**src/rtl/button_status_ctrl.sv**
```systemverilog
// button_status_ctrl: debounce N_CH buttons, latch last accepted press as a display code, sticky error, buzzer drive
// Ports:
//   clk_50MHz    system clock
//   reset        asynchronous active-low reset
//   btn_in       raw button levels, active-high
//   db_level     debounced levels
//   press_pulse  one-cycle pulse on each accepted rising edge
//   status_valid status_code is meaningful
//   status_code  latched channel index
//   error        sticky error flag
//   buzzer       buzzer drive
module button_status_ctrl #(
  parameter int N_CH         = 4,
  parameter int DB_CYCLES    = 1000000,
  parameter int CHIRP_CYCLES = 2500000,
  parameter int BUZZ_HALF    = 12500000,
  parameter int ERR_CH       = 2,
  parameter int CLR_CH       = 1,
  localparam int CODE_W      = $clog2(N_CH)
) (
  input  logic              clk_50MHz,
  input  logic              reset,
  input  logic [N_CH-1:0]   btn_in,
  output logic [N_CH-1:0]   db_level,
  output logic [N_CH-1:0]   press_pulse,
  output logic              status_valid,
  output logic [CODE_W-1:0] status_code,
  output logic              error,
  output logic              buzzer
);
  localparam int DW = $clog2(DB_CYCLES + 1);
  localparam int TMAX = CHIRP_CYCLES > BUZZ_HALF ? CHIRP_CYCLES : BUZZ_HALF;
  localparam int TW = $clog2(TMAX + 1);
  localparam logic [1:0] IDLE = 2'd0, SHOW = 2'd1, ERROR = 2'd2;
  localparam logic [N_CH-1:0] SPECIAL = (N_CH'(1) << CLR_CH) | (N_CH'(1) << ERR_CH);
  logic [N_CH-1:0] sync1, sync2, db_d, norm;
  logic [DW-1:0] db_cnt [N_CH];
  logic [1:0] state;
  logic [TW-1:0] tmr;
  logic [CODE_W-1:0] low;
  logic p_err, p_clr;
  always_ff @(posedge clk_50MHz or negedge reset) begin
    if (!reset) begin
      sync1 <= '0;
      sync2 <= '0;
      db_d <= '0;
      db_level <= '0;
      db_cnt <= '{default: '0};
    end else begin
      sync1 <= btn_in;
      sync2 <= sync1;
      db_d <= db_level;
      for (int i = 0; i < N_CH; i++) begin
        if (sync2[i] == db_level[i]) db_cnt[i] <= '0;
        else if (db_cnt[i] == DW'(DB_CYCLES - 1)) begin
          db_cnt[i] <= '0;
          db_level[i] <= ~db_level[i];
        end else db_cnt[i] <= db_cnt[i] + 1'b1;
      end
    end
  end
  assign press_pulse = db_level & ~db_d;
  assign p_err = press_pulse[ERR_CH];
  assign p_clr = press_pulse[CLR_CH];
  assign norm = press_pulse & ~SPECIAL;
  always_comb begin
    low = '0;
    for (int i = N_CH - 1; i >= 0; i--) low = norm[i] ? CODE_W'(i) : low;
  end
  always_ff @(posedge clk_50MHz or negedge reset) begin
    if (!reset) begin
      state <= IDLE;
      status_code <= '0;
      buzzer <= 1'b0;
      tmr <= '0;
    end else if (state == ERROR) begin
      if (p_clr && !p_err) begin
        state <= IDLE;
        status_code <= '0;
        buzzer <= 1'b0;
        tmr <= '0;
      end else if (tmr == TW'(BUZZ_HALF - 1)) begin
        buzzer <= ~buzzer;
        tmr <= '0;
      end else tmr <= tmr + 1'b1;
    end else if (p_err) begin
      state <= ERROR;
      status_code <= CODE_W'(ERR_CH);
      buzzer <= 1'b1;
      tmr <= '0;
    end else if (state == SHOW && p_clr) begin
      state <= IDLE;
      status_code <= '0;
      buzzer <= 1'b0;
      tmr <= '0;
    end else if (|norm) begin
      state <= SHOW;
      status_code <= low;
      buzzer <= 1'b1;
      tmr <= '0;
    end else if (state == SHOW && buzzer) begin
      if (tmr == TW'(CHIRP_CYCLES - 1)) begin
        buzzer <= 1'b0;
        tmr <= '0;
      end else tmr <= tmr + 1'b1;
    end
  end
  assign status_valid = state != IDLE;
  assign error = state == ERROR;
endmodule

```
**config.mk**
```make
export PLATFORM = asap7
export DESIGN_NAME = button_status_ctrl
export DESIGN_NICKNAME = d
export VERILOG_FILES = /design/src/rtl/button_status_ctrl.sv
export SDC_FILE = /design/constraint.sdc
export NUM_CORES = 1
export LEC_CHECK = 0
export BUFFER_PORTS_ARGS = -buffer_cell BUFx2_ASAP7_75t_R
export CORE_MARGIN = 0.5
export CORE_UTILIZATION = 35
export CORNER = WC
export DETAILED_ROUTE_END_ITERATION = 6
export SLEW_MARGIN = 20
export SYNTH_ARGS = -nofsm -noshare
export SYNTH_HDL_FRONTEND = slang
export SYNTH_SLANG_ARGS = --single-unit
```
**constraint.sdc**
```tcl
# times in ps, capacitances in fF
create_clock -name clk_50MHz -period 635 [get_ports clk_50MHz]
set_input_delay 127 -clock clk_50MHz [delete_from_list [all_inputs] [get_ports clk_50MHz]]
set_output_delay 127 -clock clk_50MHz [all_outputs]
set_load 0.5 [all_outputs]
```
# After elaboration in Yosys (flattened, before gate mapping)
# Index checks and enable logic that the tools add are counted.
# totals
ff_bits	125
in_bits	6
out_inout_bits	13
wordCells	95
# op_classes
add_sub_neg	5
n_eq_ne	14
n_mux	35
n_bitwise	11
n_reduce_logical	15
# op_table
cell	n
$mux W24	8
$mux W20	8
$add A20 B1 Y20 const B	4
$eq A20 B20 Y1 const B	4
$add A24 B1 Y24 const B	1
$eq A24 B22 Y1 const B	1
$eq A24 B24 Y1 const B	1
$mux W2	11
$reduce_and A2 Y1	5
$reduce_bool A5 Y1	2
$not A1 Y1	9
$mux W1	8
$and A4 B4 Y4	1
$eq A1 B1 Y1	4
$not A4 Y4	1
$reduce_bool A4 Y1	1
$logic_and A1 B1 Y1	3
$ne A3 B1 Y1 const B	1
$reduce_and A3 Y1	1
$eq A2 B1 Y1 const B	1
$eq A2 B2 Y1 const B	1
$ne A2 B1 Y1 const B	1
$reduce_bool A2 Y1	1
$reduce_or A2 Y1	1
$logic_not A1 Y1	1

# Logic depth before layout (Yosys ltp)
# Gate-level depths: netlist of run 1.
# depth
depth_word	8
depth_mapped	8
depth_no_buf	6

# Worst setup path after synthesis of run 1
# OpenSTA, ideal clock, no wires.
# synth_path
path_kind	reg2reg
startpoint	reg db_cnt[60] (netlist name)
endpoint	reg db_cnt[77] (netlist name)
setup_time_ps	33.9
arrival_time_ps	541.7
required_time_ps	601.1
slack_ps	59.4
stages_incl_launch_ff	7
path_buffers	0
period_less_slack_ps	575.6
cell_sequence	DFFASRHQNx1 -> OR5x1 -> OR4x1 -> OR4x1 -> OR5x1 -> XOR2x2 -> AND2x2
# synth_via
elab_chain_len	3
word_cells_on_any_way	4
classes_between	add/sub (1); eq/ne (1); mux (2)
# synth_lines
element	line	source
start: declaration	37	logic [DW-1:0] db_cnt [N_CH];
start signal: indexed assignment	58	end else db_cnt[i] <= db_cnt[i] + 1'b1;
$add A20 B1 Y20 or $eq A20 B20 Y1 (tied branches)	58, 55	
$mux W20 (*)	55	else if (db_cnt[i] == DW'(DB_CYCLES - 1)) begin
$mux W20 (*)	54	if (sync2[i] == db_level[i]) db_cnt[i] <= '0;
# Mark *: on every way between the ends. The rest lies on a longest branch, timed or not.
# A chain may end at the register's enable or synchronous reset.

# Worst setup path after layout of run 1
# layout_path
startpoint	reg db_cnt[20] (netlist name)
endpoint	reg db_cnt[39] (netlist name)
# The elaborated chain is that of the path after synthesis.

==> results of run 1 <==
[report_power, final]
part	internal (uW)	switching (uW)
logic	5.15	10.8
registers	106	2.13
clock network	115	70.2
[cell usage after synthesis]
| library cell | instances | area (sq um) |
|---|---|---|
| AND2x2 | 37 | 3.237 |
| AND3x1 | 73 | 6.386 |
| AND4x1 | 14 | 1.429 |
| AND5x1 | 2 | 0.2333 |
| AO21x1 | 7 | 0.6124 |
| AO221x1 | 1 | 0.1458 |
| AOI211x1 | 1 | 0.1750 |
| AOI21x1 | 3 | 0.3499 |
| AOI22x1 | 2 | 0.2916 |
| BUFx2 | 14 | 1.021 |
| DFFASRHQNx1 | 125 | 47.39 |
| INVx1 | 40 | 1.750 |
| NAND2x1 | 60 | 5.249 |
| NAND3x1 | 1 | 0.1604 |
| NOR2x1 | 4 | 0.3499 |
| NOR3x1 | 1 | 0.1604 |
| OA211x2 | 5 | 0.5832 |
| OA21x2 | 5 | 0.5103 |
| OAI21x1 | 24 | 2.799 |
| OAI22x1 | 1 | 0.1458 |
| OR2x2 | 25 | 2.187 |
| OR3x1 | 48 | 4.199 |
| OR4x1 | 20 | 2.041 |
| OR5x1 | 17 | 1.983 |
| TIEHIx1 | 1 | 0.04374 |
| XNOR2x2 | 6 | 0.9623 |
| XOR2x2 | 26 | 4.170 |
[cell families (layout without fill, tap and decap cells)]
group | Yosys count | count (layout) | synth area share
xor gates and xnor gates | 32 | 32 | 0.05795
DFF | 125 | 125 | 0.5351
AOI/OAI and AO/OA | 49 | 49 | 0.06338
other | 1 | 125 | 0.0004939
and+or+nand+nor | 302 | 302 | 0.3118
buffers and inverters | 54 | 100 | 0.03128
[area by class of cell]
type                    instances  area, sq um
tie cells                     125        5.468
multi-input cells             383        38.36
fillers                      1174        143.7
clock inverters                 4       0.3208
inverters                      40        1.750
clock buffers                  26        4.549
repair buffers                 30        2.814
flip-flops and latches        125        47.39
well taps                     116        3.383
[state kept, by name, summed over array words and instances, names as in the netlist]
signal / count
db_cnt: 80
tmr: 24
db_d: 4
db_level: 4
sync1: 4
sync2: 4
state: 2
status_code: 2
buzzer: 1
[worst paths after layout]
| check | startpoint | cells past startpoint | slack [ps] | endpoint |
|---|---|---|---|---|
| worst min register to register | sync1[2] | 1 | 67 | sync2[2] |
| max in group asynchronous | reset | 4 | 427 | db_cnt[1] |
| worst max-delay path | db_cnt[20] | 6 | 52 | db_cnt[39] |
| worst min-delay path | reset | 2 | 30 | db_cnt[71] |
| worst max register to register | db_cnt[20] | 6 | 52 | db_cnt[39] |
| min in group clk_50MHz | btn_in[0] | 2 | 31 | sync1[0] |
[layer usage]
metal / GRT usage / part of all wire
M4: 0.02349 / 0.066
M6: 0 / 0
M5: 0.01285 / 0.014
M2: 0.1534 / 0.40
M3: 0.1303 / 0.51
M7: 0 / 0
[metrics by stage]
| stage | area (sq um) | total power, uW |
|---|---|---|
| CTS | 103.0 | 312.4 |
| floorplan | 93.98 | 121.2 |
| global route | 104.0 | 321.9 |
| finish | 104.0 | 310.8 |
| global placement | 98.15 | 125.8 |
| detailed placement | 98.15 | 126.1 |
==> metrics.cfg, run 1 <==
[status]
status=complete, no violations

[setup_path]
slowest_delay_ps=116
start_kind=register
critPathRequiredTime_ps=723
path_cells=OR5x1 -> OR4x1 -> OR5x1 -> OR3x1 -> XOR2x2 -> AND2x2
crit_path_top_delay_cell=DFFASRHQNx1
cp.buffers_inverters=0
worstPathMaxFanout=6
crit_arrival_ps=671
crit_top_cell=OR5x1
cp-end-kind=register
crit_family=simple AND/OR/NAND/NOR gates
crit_type=register to register

[layout]
antenna_cells=0
fin_util=0.4199
layout_common_cells=DFFASRHQNx1, TIEHIx1, AND3x1
layout.cells.non_filler=849
drive_above_1_share=0.2237
area_growth_pct=17.47
nNetsFinal=728

[cts]
ctsHoldBuffers=0
clock_latency_ps=123
cts_tree=done
cts_sinks=125
clockBufferDepth=2
path_clk_slew_ps=22
htreeDepth=4
numCtsBuffers=17
post-cts-setup-buffers=0
cts-resized-gates=0
root_buffer=BUFx4

[placement]
globalplace.congestion=0.5435
dp_slack_ps=60.46
hpwlAfterDp_mm=1.008
port_buffers=18
placedCellCount=812

[sta]
worst_slew_pin_slew_ps=143.2
setup_violations=0
slew_violations=0
rsz0062_at_grt=no
layout_min_cycle_time_ps=582.9
hold_ws_ps=29.58
relSlewSlack=0.5524
finalHoldViolations=0
post-route-period-util=0.9180
layout_setup_ws_ps=52.06
finClkSkew_ps=8.090
finalSetupTns_ps=0
max_freq_mhz=1715

[synthesis]
syn_inst=563
ys_ff_latch=125
syn_avg_cell_area_sq_um=0.1573
ys_seq_area_frac=0.5351
synth_cell_types=27
yosysWarnings=1
synth_area_sq_um=88.56

[die]
ioPinCount=19
start_util=0.3574
die_x_um=16.91
die_h_um=16.91
design.die.area_sq_um=285.8
fp-row-count=58
coreArea_sq_um=247.8

[detailed_routing]
m2_length_um=592
drc=0
wl_m3_um=752
drt_iter0_drc=204
wl_mm=1.462
drt_pre_antenna_iters=3
vias_per_cell=6.637
avgRoutedWirePerCell_um=1.722
vias=5635
route.m4.wl_um=97
antenna_left=0

[pwr]
cellPowerDensity_nw_per_um2=2988
vdd_ir_drop_max_uv=1943
p_leak_uw=1.048

[grt]
grt.total_usage=0.06521
grt_pass1_wl_mm=2.447
grt_start_max_net_pins=89
gr-total-overflow=0
first_global_vias=5316

[flow_run]
cap_violations=0

[worst_hold_path]
holdCritPathClass=input pin to async pin

(Power assumes the default switching activity.)
==> run 2: changes to the inputs <==
==> constraint.sdc (replaced) <==
# times in ps, capacitances in fF
create_clock -name clk_50MHz -period 660 [get_ports clk_50MHz]
set_input_delay 132 -clock clk_50MHz [delete_from_list [all_inputs] [get_ports clk_50MHz]]
set_output_delay 132 -clock clk_50MHz [all_outputs]
set_load 0.5 [all_outputs]
==> run 2 against run 1 <==
Against the previous run:
- wire length down 1.4%
- count of clock-buffer cells in the layout down 3
- sequential power down 4%
- register-to-register slack better by 3 ps
- design area up 0.45%
- sequential share of layout area down 0.20 points
- fmax down 3.6%
- clock power up 3%
- first-iteration DRC count down 26%
- worst setup slack better by 3.1 ps
- critical endpoint is now db_cnt[77]
- largest cell class unchanged
- global-route usage about the same
- utilization up 0.19 points
==> metrics.cfg, run 2 (same netlist as run 1, synthesis figures left out) <==
[detailed_routing]
wl_m3_um=739
m2_length_um=587
vias_per_cell=6.535
vias=5529
drc=0
avgRoutedWirePerCell_um=1.703
route.m4.wl_um=97
wl_mm=1.441
drt_iter0_drc=150
antenna_left=0
drt_pre_antenna_iters=3

[layout]
antenna_cells=0
n_fill_cell=1157
reg.largest.list=db_cnt (80), tmr (24)
drive_above_1_share=0.2205
largest_register_ffs=80
nNetsFinal=723
area_growth_pct=17.99
top_register=db_cnt
layout_common_cells=DFFASRHQNx1, TIEHIx1, AND3x1

[cts]
path_clk_slew_ps=22
cts_tree=done
root_buffer=BUFx4
clock_latency_ps=123
clockBufferDepth=2
cts-resized-gates=0
cts_sinks=125
htreeDepth=4
numCtsBuffers=17

[setup_path]
cp-end-kind=register
crit_arrival_ps=694
crit_type=register to register
start_kind=register
critPathRequiredTime_ps=749
worstPathMaxFanout=6

[pwr]
cellPowerDensity_nw_per_um2=2985
vdd_ir_drop_max_uv=1405
p_leak_uw=1.050

[sta]
finalSetupTns_ps=0
finalHoldViolations=0
post-route-period-util=0.9164
slew_violations=0
worst_slew_pin_slew_ps=137.8
relSlewSlack=0.5693
layout_min_cycle_time_ps=604.8
max_freq_mhz=1653
rsz0062_at_grt=no
setup_violations=0
finClkSkew_ps=8.708
layout_setup_ws_ps=55.18

[grt]
grt.total_usage=0.06537
grt_start_max_net_pins=86
first_global_vias=5287
gr-total-overflow=0
grt_pass1_wl_mm=2.472

[die]
start_util=0.3574
design.die.area_sq_um=285.8
coreArea_sq_um=247.8
fp-row-count=58
ioPinCount=19
die_x_um=16.91
die_h_um=16.91

[placement]
port_buffers=18
globalplace.congestion=0.5286
hpwlAfterDp_mm=1.016
dp_slack_ps=61.11

[status]
status=complete, no violations

[worst_hold_path]
holdCritPathClass=input pin to register

[flow_run]
cap_violations=0

-- run 2: metrics by stage --
| step | instance area (sq um) | instances | hold slack, ps | util | power [uW] |
|---|---|---|---|---|---|
| final | 104.5 | 846 | 10.85 | 0.4217 | 311.9 |
| after global routing | 104.5 | 846 | 1.099 | 0.4217 | 323.0 |
| after CTS | 103.8 | 843 | 4.164 | 0.4189 | 313.7 |
| after detailed placement | 98.01 | 811 | 68.35 | 0.3956 | 121.4 |
| after global placement | 98.01 | 811 | 67.70 | 0.3956 | 121.1 |
| after floorplan | 93.98 | 687 | 67.23 | - | 116.7 |
-- run 2: layout make-up --
class                   count  area (sq um)  area share
multi-input cells         383         38.36      0.3671
clock buffers              23         4.505     0.04311
flip-flops and latches    125         47.39      0.4535
inverters                  40         1.750     0.01674
repair buffers             25         2.377     0.02274
well taps                 116         3.383     0.03237
tie cells                 125         5.468     0.05232
clock inverters             9         1.268     0.01214
-- run 2: worst max-delay path, stage by stage, from the launching register on --
cell and delay, ps:
DFFASRHQNx1 116, OR5x1 106, OR4x1 82, OR4x1 87, OR5x1 94, XOR2x2 58, AND2x2 28
-- run 2: final timing paths --
| check | start | endpoint | slack, ps | cells after the start |
|---|---|---|---|---|
| max in group asynchronous | reset | tmr[4] | 466 | 3 |
| min in group asynchronous | reset | db_cnt[71] | 14 | 1 |
| setup reg to reg | db_cnt[60] | db_cnt[77] | 55 | 6 |
| hold reg to reg | sync1[1] | sync2[1] | 66 | 1 |
| setup / recovery | db_cnt[60] | db_cnt[77] | 55 | 6 |
| hold / removal | btn_in[2] | sync1[2] | 11 | 1 |
-- run 2: repair_timing --
item	in CTS	in global routing
hold buffers	0	1
setup endpoints to repair	0	0
endpoints found under the hold margin	0	1
setup buffers	0	0
-- run 2: report_power, final --
group / internal [uW] / switching [uW]
Combinational: 4.70 / 10.4
Clock: 116 / 75.5
Sequential: 102 / 2.07
-- run 2: layer usage --
metal  share of wire  up-vias  track usage
M1                 -     2136            -
M2              0.41     3173       0.1505
M3              0.51      198       0.1329
M4             0.067       22      0.02376
M5             0.012        0      0.01299
M6                 0        0            0
M7                 0        -            0
==> run 3: changes to the inputs <==
--- a/config.mk
+++ b/config.mk
@@ -6,6 +6,7 @@
 export NUM_CORES = 1
 export LEC_CHECK = 0
 export BUFFER_PORTS_ARGS = -buffer_cell BUFx2_ASAP7_75t_R
+export CORE_ASPECT_RATIO = 1.1
 export CORE_MARGIN = 0.5
 export CORE_UTILIZATION = 35
 export CORNER = WC
==> run 3 against run 2 <==
Against the previous run:
- critical path depth unchanged
- fmax down 0.40%
- cell count up 0.83%
- largest cell class unchanged
- global-route usage about the same
- die area about the same
- first-iteration DRC count up 25%
- wire length up 2.8%
==> metrics.cfg, run 3 (same netlist as run 1, synthesis figures left out) <==
[placement]
placedCellCount=818
port_buffers=18
placed_cell_area_sq_um=98.31
dp_slack_ps=59.69
globalplace.congestion=0.5617
hpwlAfterDp_mm=1.054

[die]
die_h_um=17.68
die_x_um=16.17
ioPinCount=19
design.die.area_sq_um=285.9
fp-row-count=61
coreArea_sq_um=249.0
start_util=0.3556

[detailed_routing]
wl_m3_um=778
drt_iter0_drc=188
m2_length_um=578
drt_pre_antenna_iters=4
wl_mm=1.481
route.m4.wl_um=101
antenna_left=0
vias_per_cell=6.653
avgRoutedWirePerCell_um=1.736
drc=0
vias=5675

[cts]
path_clk_slew_ps=21
clockBufferDepth=2
clock_latency_ps=124
numCtsBuffers=17
root_buffer=BUFx4
cts_tree=done
htreeDepth=4
cts-resized-gates=0
post-cts-setup-buffers=0
cts_sinks=125

[pwr]
p_switching_uw=83.50
clkPwrFrac=0.609
total_power_uw=305.5
power_frac_comb=0.050
switching_share=0.2733
cellPowerDensity_nw_per_um2=2945
vdd_ir_drop_max_uv=1251
p_seq_frac=0.342
p_leak_uw=1.037
p_int_uw=221.0

[layout]
reg.largest.list=db_cnt (80), tmr (24)
top_register=db_cnt
antenna_cells=0
drive_above_1_share=0.2216
largest_register_ffs=80
multi_input_area_sq_um=38.36
area_growth_pct=17.15
seqCellArea_sq_um=47.39
n_fill_cell=1198
nNetsFinal=724
layout.cells.non_filler=853
layout_common_cells=DFFASRHQNx1, TIEHIx1, AND3x1
fin_area_sq_um=103.8

[sta]
layout_setup_ws_ps=52.76
post-route-period-util=0.9201
setup_violations=0
finClkSkew_ps=9.135
max_freq_mhz=1647
finalSetupTns_ps=0
finalHoldViolations=0
rsz0062_at_grt=no
relSlewSlack=0.3489
worst_slew_pin_slew_ps=208.3
layout_min_cycle_time_ps=607.2
slew_violations=0

[setup_path]
start_kind=register
crit_family=simple AND/OR/NAND/NOR gates
crit_type=register to register
crit_arrival_ps=697
crit_path_top_delay_cell=DFFASRHQNx1
slowest_delay_ps=116
cp.buffers_inverters=0
cp-end-kind=register
worstPathMaxFanout=6
critPathRequiredTime_ps=749
path_cells=OR5x1 -> OR4x1 -> OR4x1 -> OR5x1 -> XOR2x2 -> AND2x2

[worst_hold_path]
holdCritPathClass=input pin to register

[grt]
grt_pass1_wl_mm=2.497
grt_start_max_net_pins=70
first_global_vias=5415
gr-total-overflow=0
grt.total_usage=0.06557

[status]
status=complete, no violations

[flow_run]
cap_violations=0

==> run 3: what timing repair did <==
action                                 4_1_cts  5_1_grt
endpoints found under the hold margin        0        3
setup endpoints to repair                    0        0
hold buffers                                 0        3
==> run 3: worst reg2reg max path, stage by stage, from the launching register on <==
cell and delay, ps:
DFFASRHQNx1 116, OR5x1 106, OR4x1 83, OR4x1 88
OR5x1 95, XOR2x2 58, AND2x2 29
==> run 3: area by class of cell <==
type                       instances  area share
sequential                       125      0.4567
multi-input combinational        383      0.3697
tie                              125     0.05270
clock buffer                      25     0.04427
tap                              122     0.03429
timing repair buffer              26     0.01939
inverter                          40     0.01686
clock inverter                     7    0.006043
==> run 3: path summary, 6_finish.rpt <==
path	start	to	slack [ps]	cells past startpoint
max	db_cnt[60]	db_cnt[77]	53	6
min	btn_in[3]	sync1[3]	10	1
max reg2reg	db_cnt[60]	db_cnt[77]	53	6
min reg2reg	sync1[1]	sync2[1]	61	1
max in group asynchronous	reset	sync1[0]	456	2
min in group asynchronous	reset	tmr[17]	46	1
==> run 3: routing by layer <==
layer / vias to the layer above / GRT usage / part of all wire
M1: 2138 / - / -
M2: 3268 / 0.1488 / 0.39
M3: 247 / 0.1346 / 0.53
M4: 22 / 0.02166 / 0.068
M5: 0 / 0.01631 / 0.015
M6: 0 / 0 / 0
M7: - / 0 / 0
==> run 3: power groups by stage <==
stage / clock network [uW] / logic (uW) / registers (uW)
2_1_floorplan: 0 / 10.2 / 106
4_1_cts: 189 / 14.8 / 104
6_report: 186 / 15.1 / 104
3_5_place_dp: 0 / 14.8 / 107
3_3_place_gp: 0 / 14.6 / 107
5_1_grt: 195 / 16.4 / 105
==> run 3: stage by stage <==
stage	hold slack, ps	utilization
6_report	9.943	0.4166
5_1_grt	0.5563	0.4166
4_1_cts	5.476	0.4157
3_5_place_dp	68.18	0.3948
3_3_place_gp	67.43	0.3948
2_1_floorplan	67.23	-
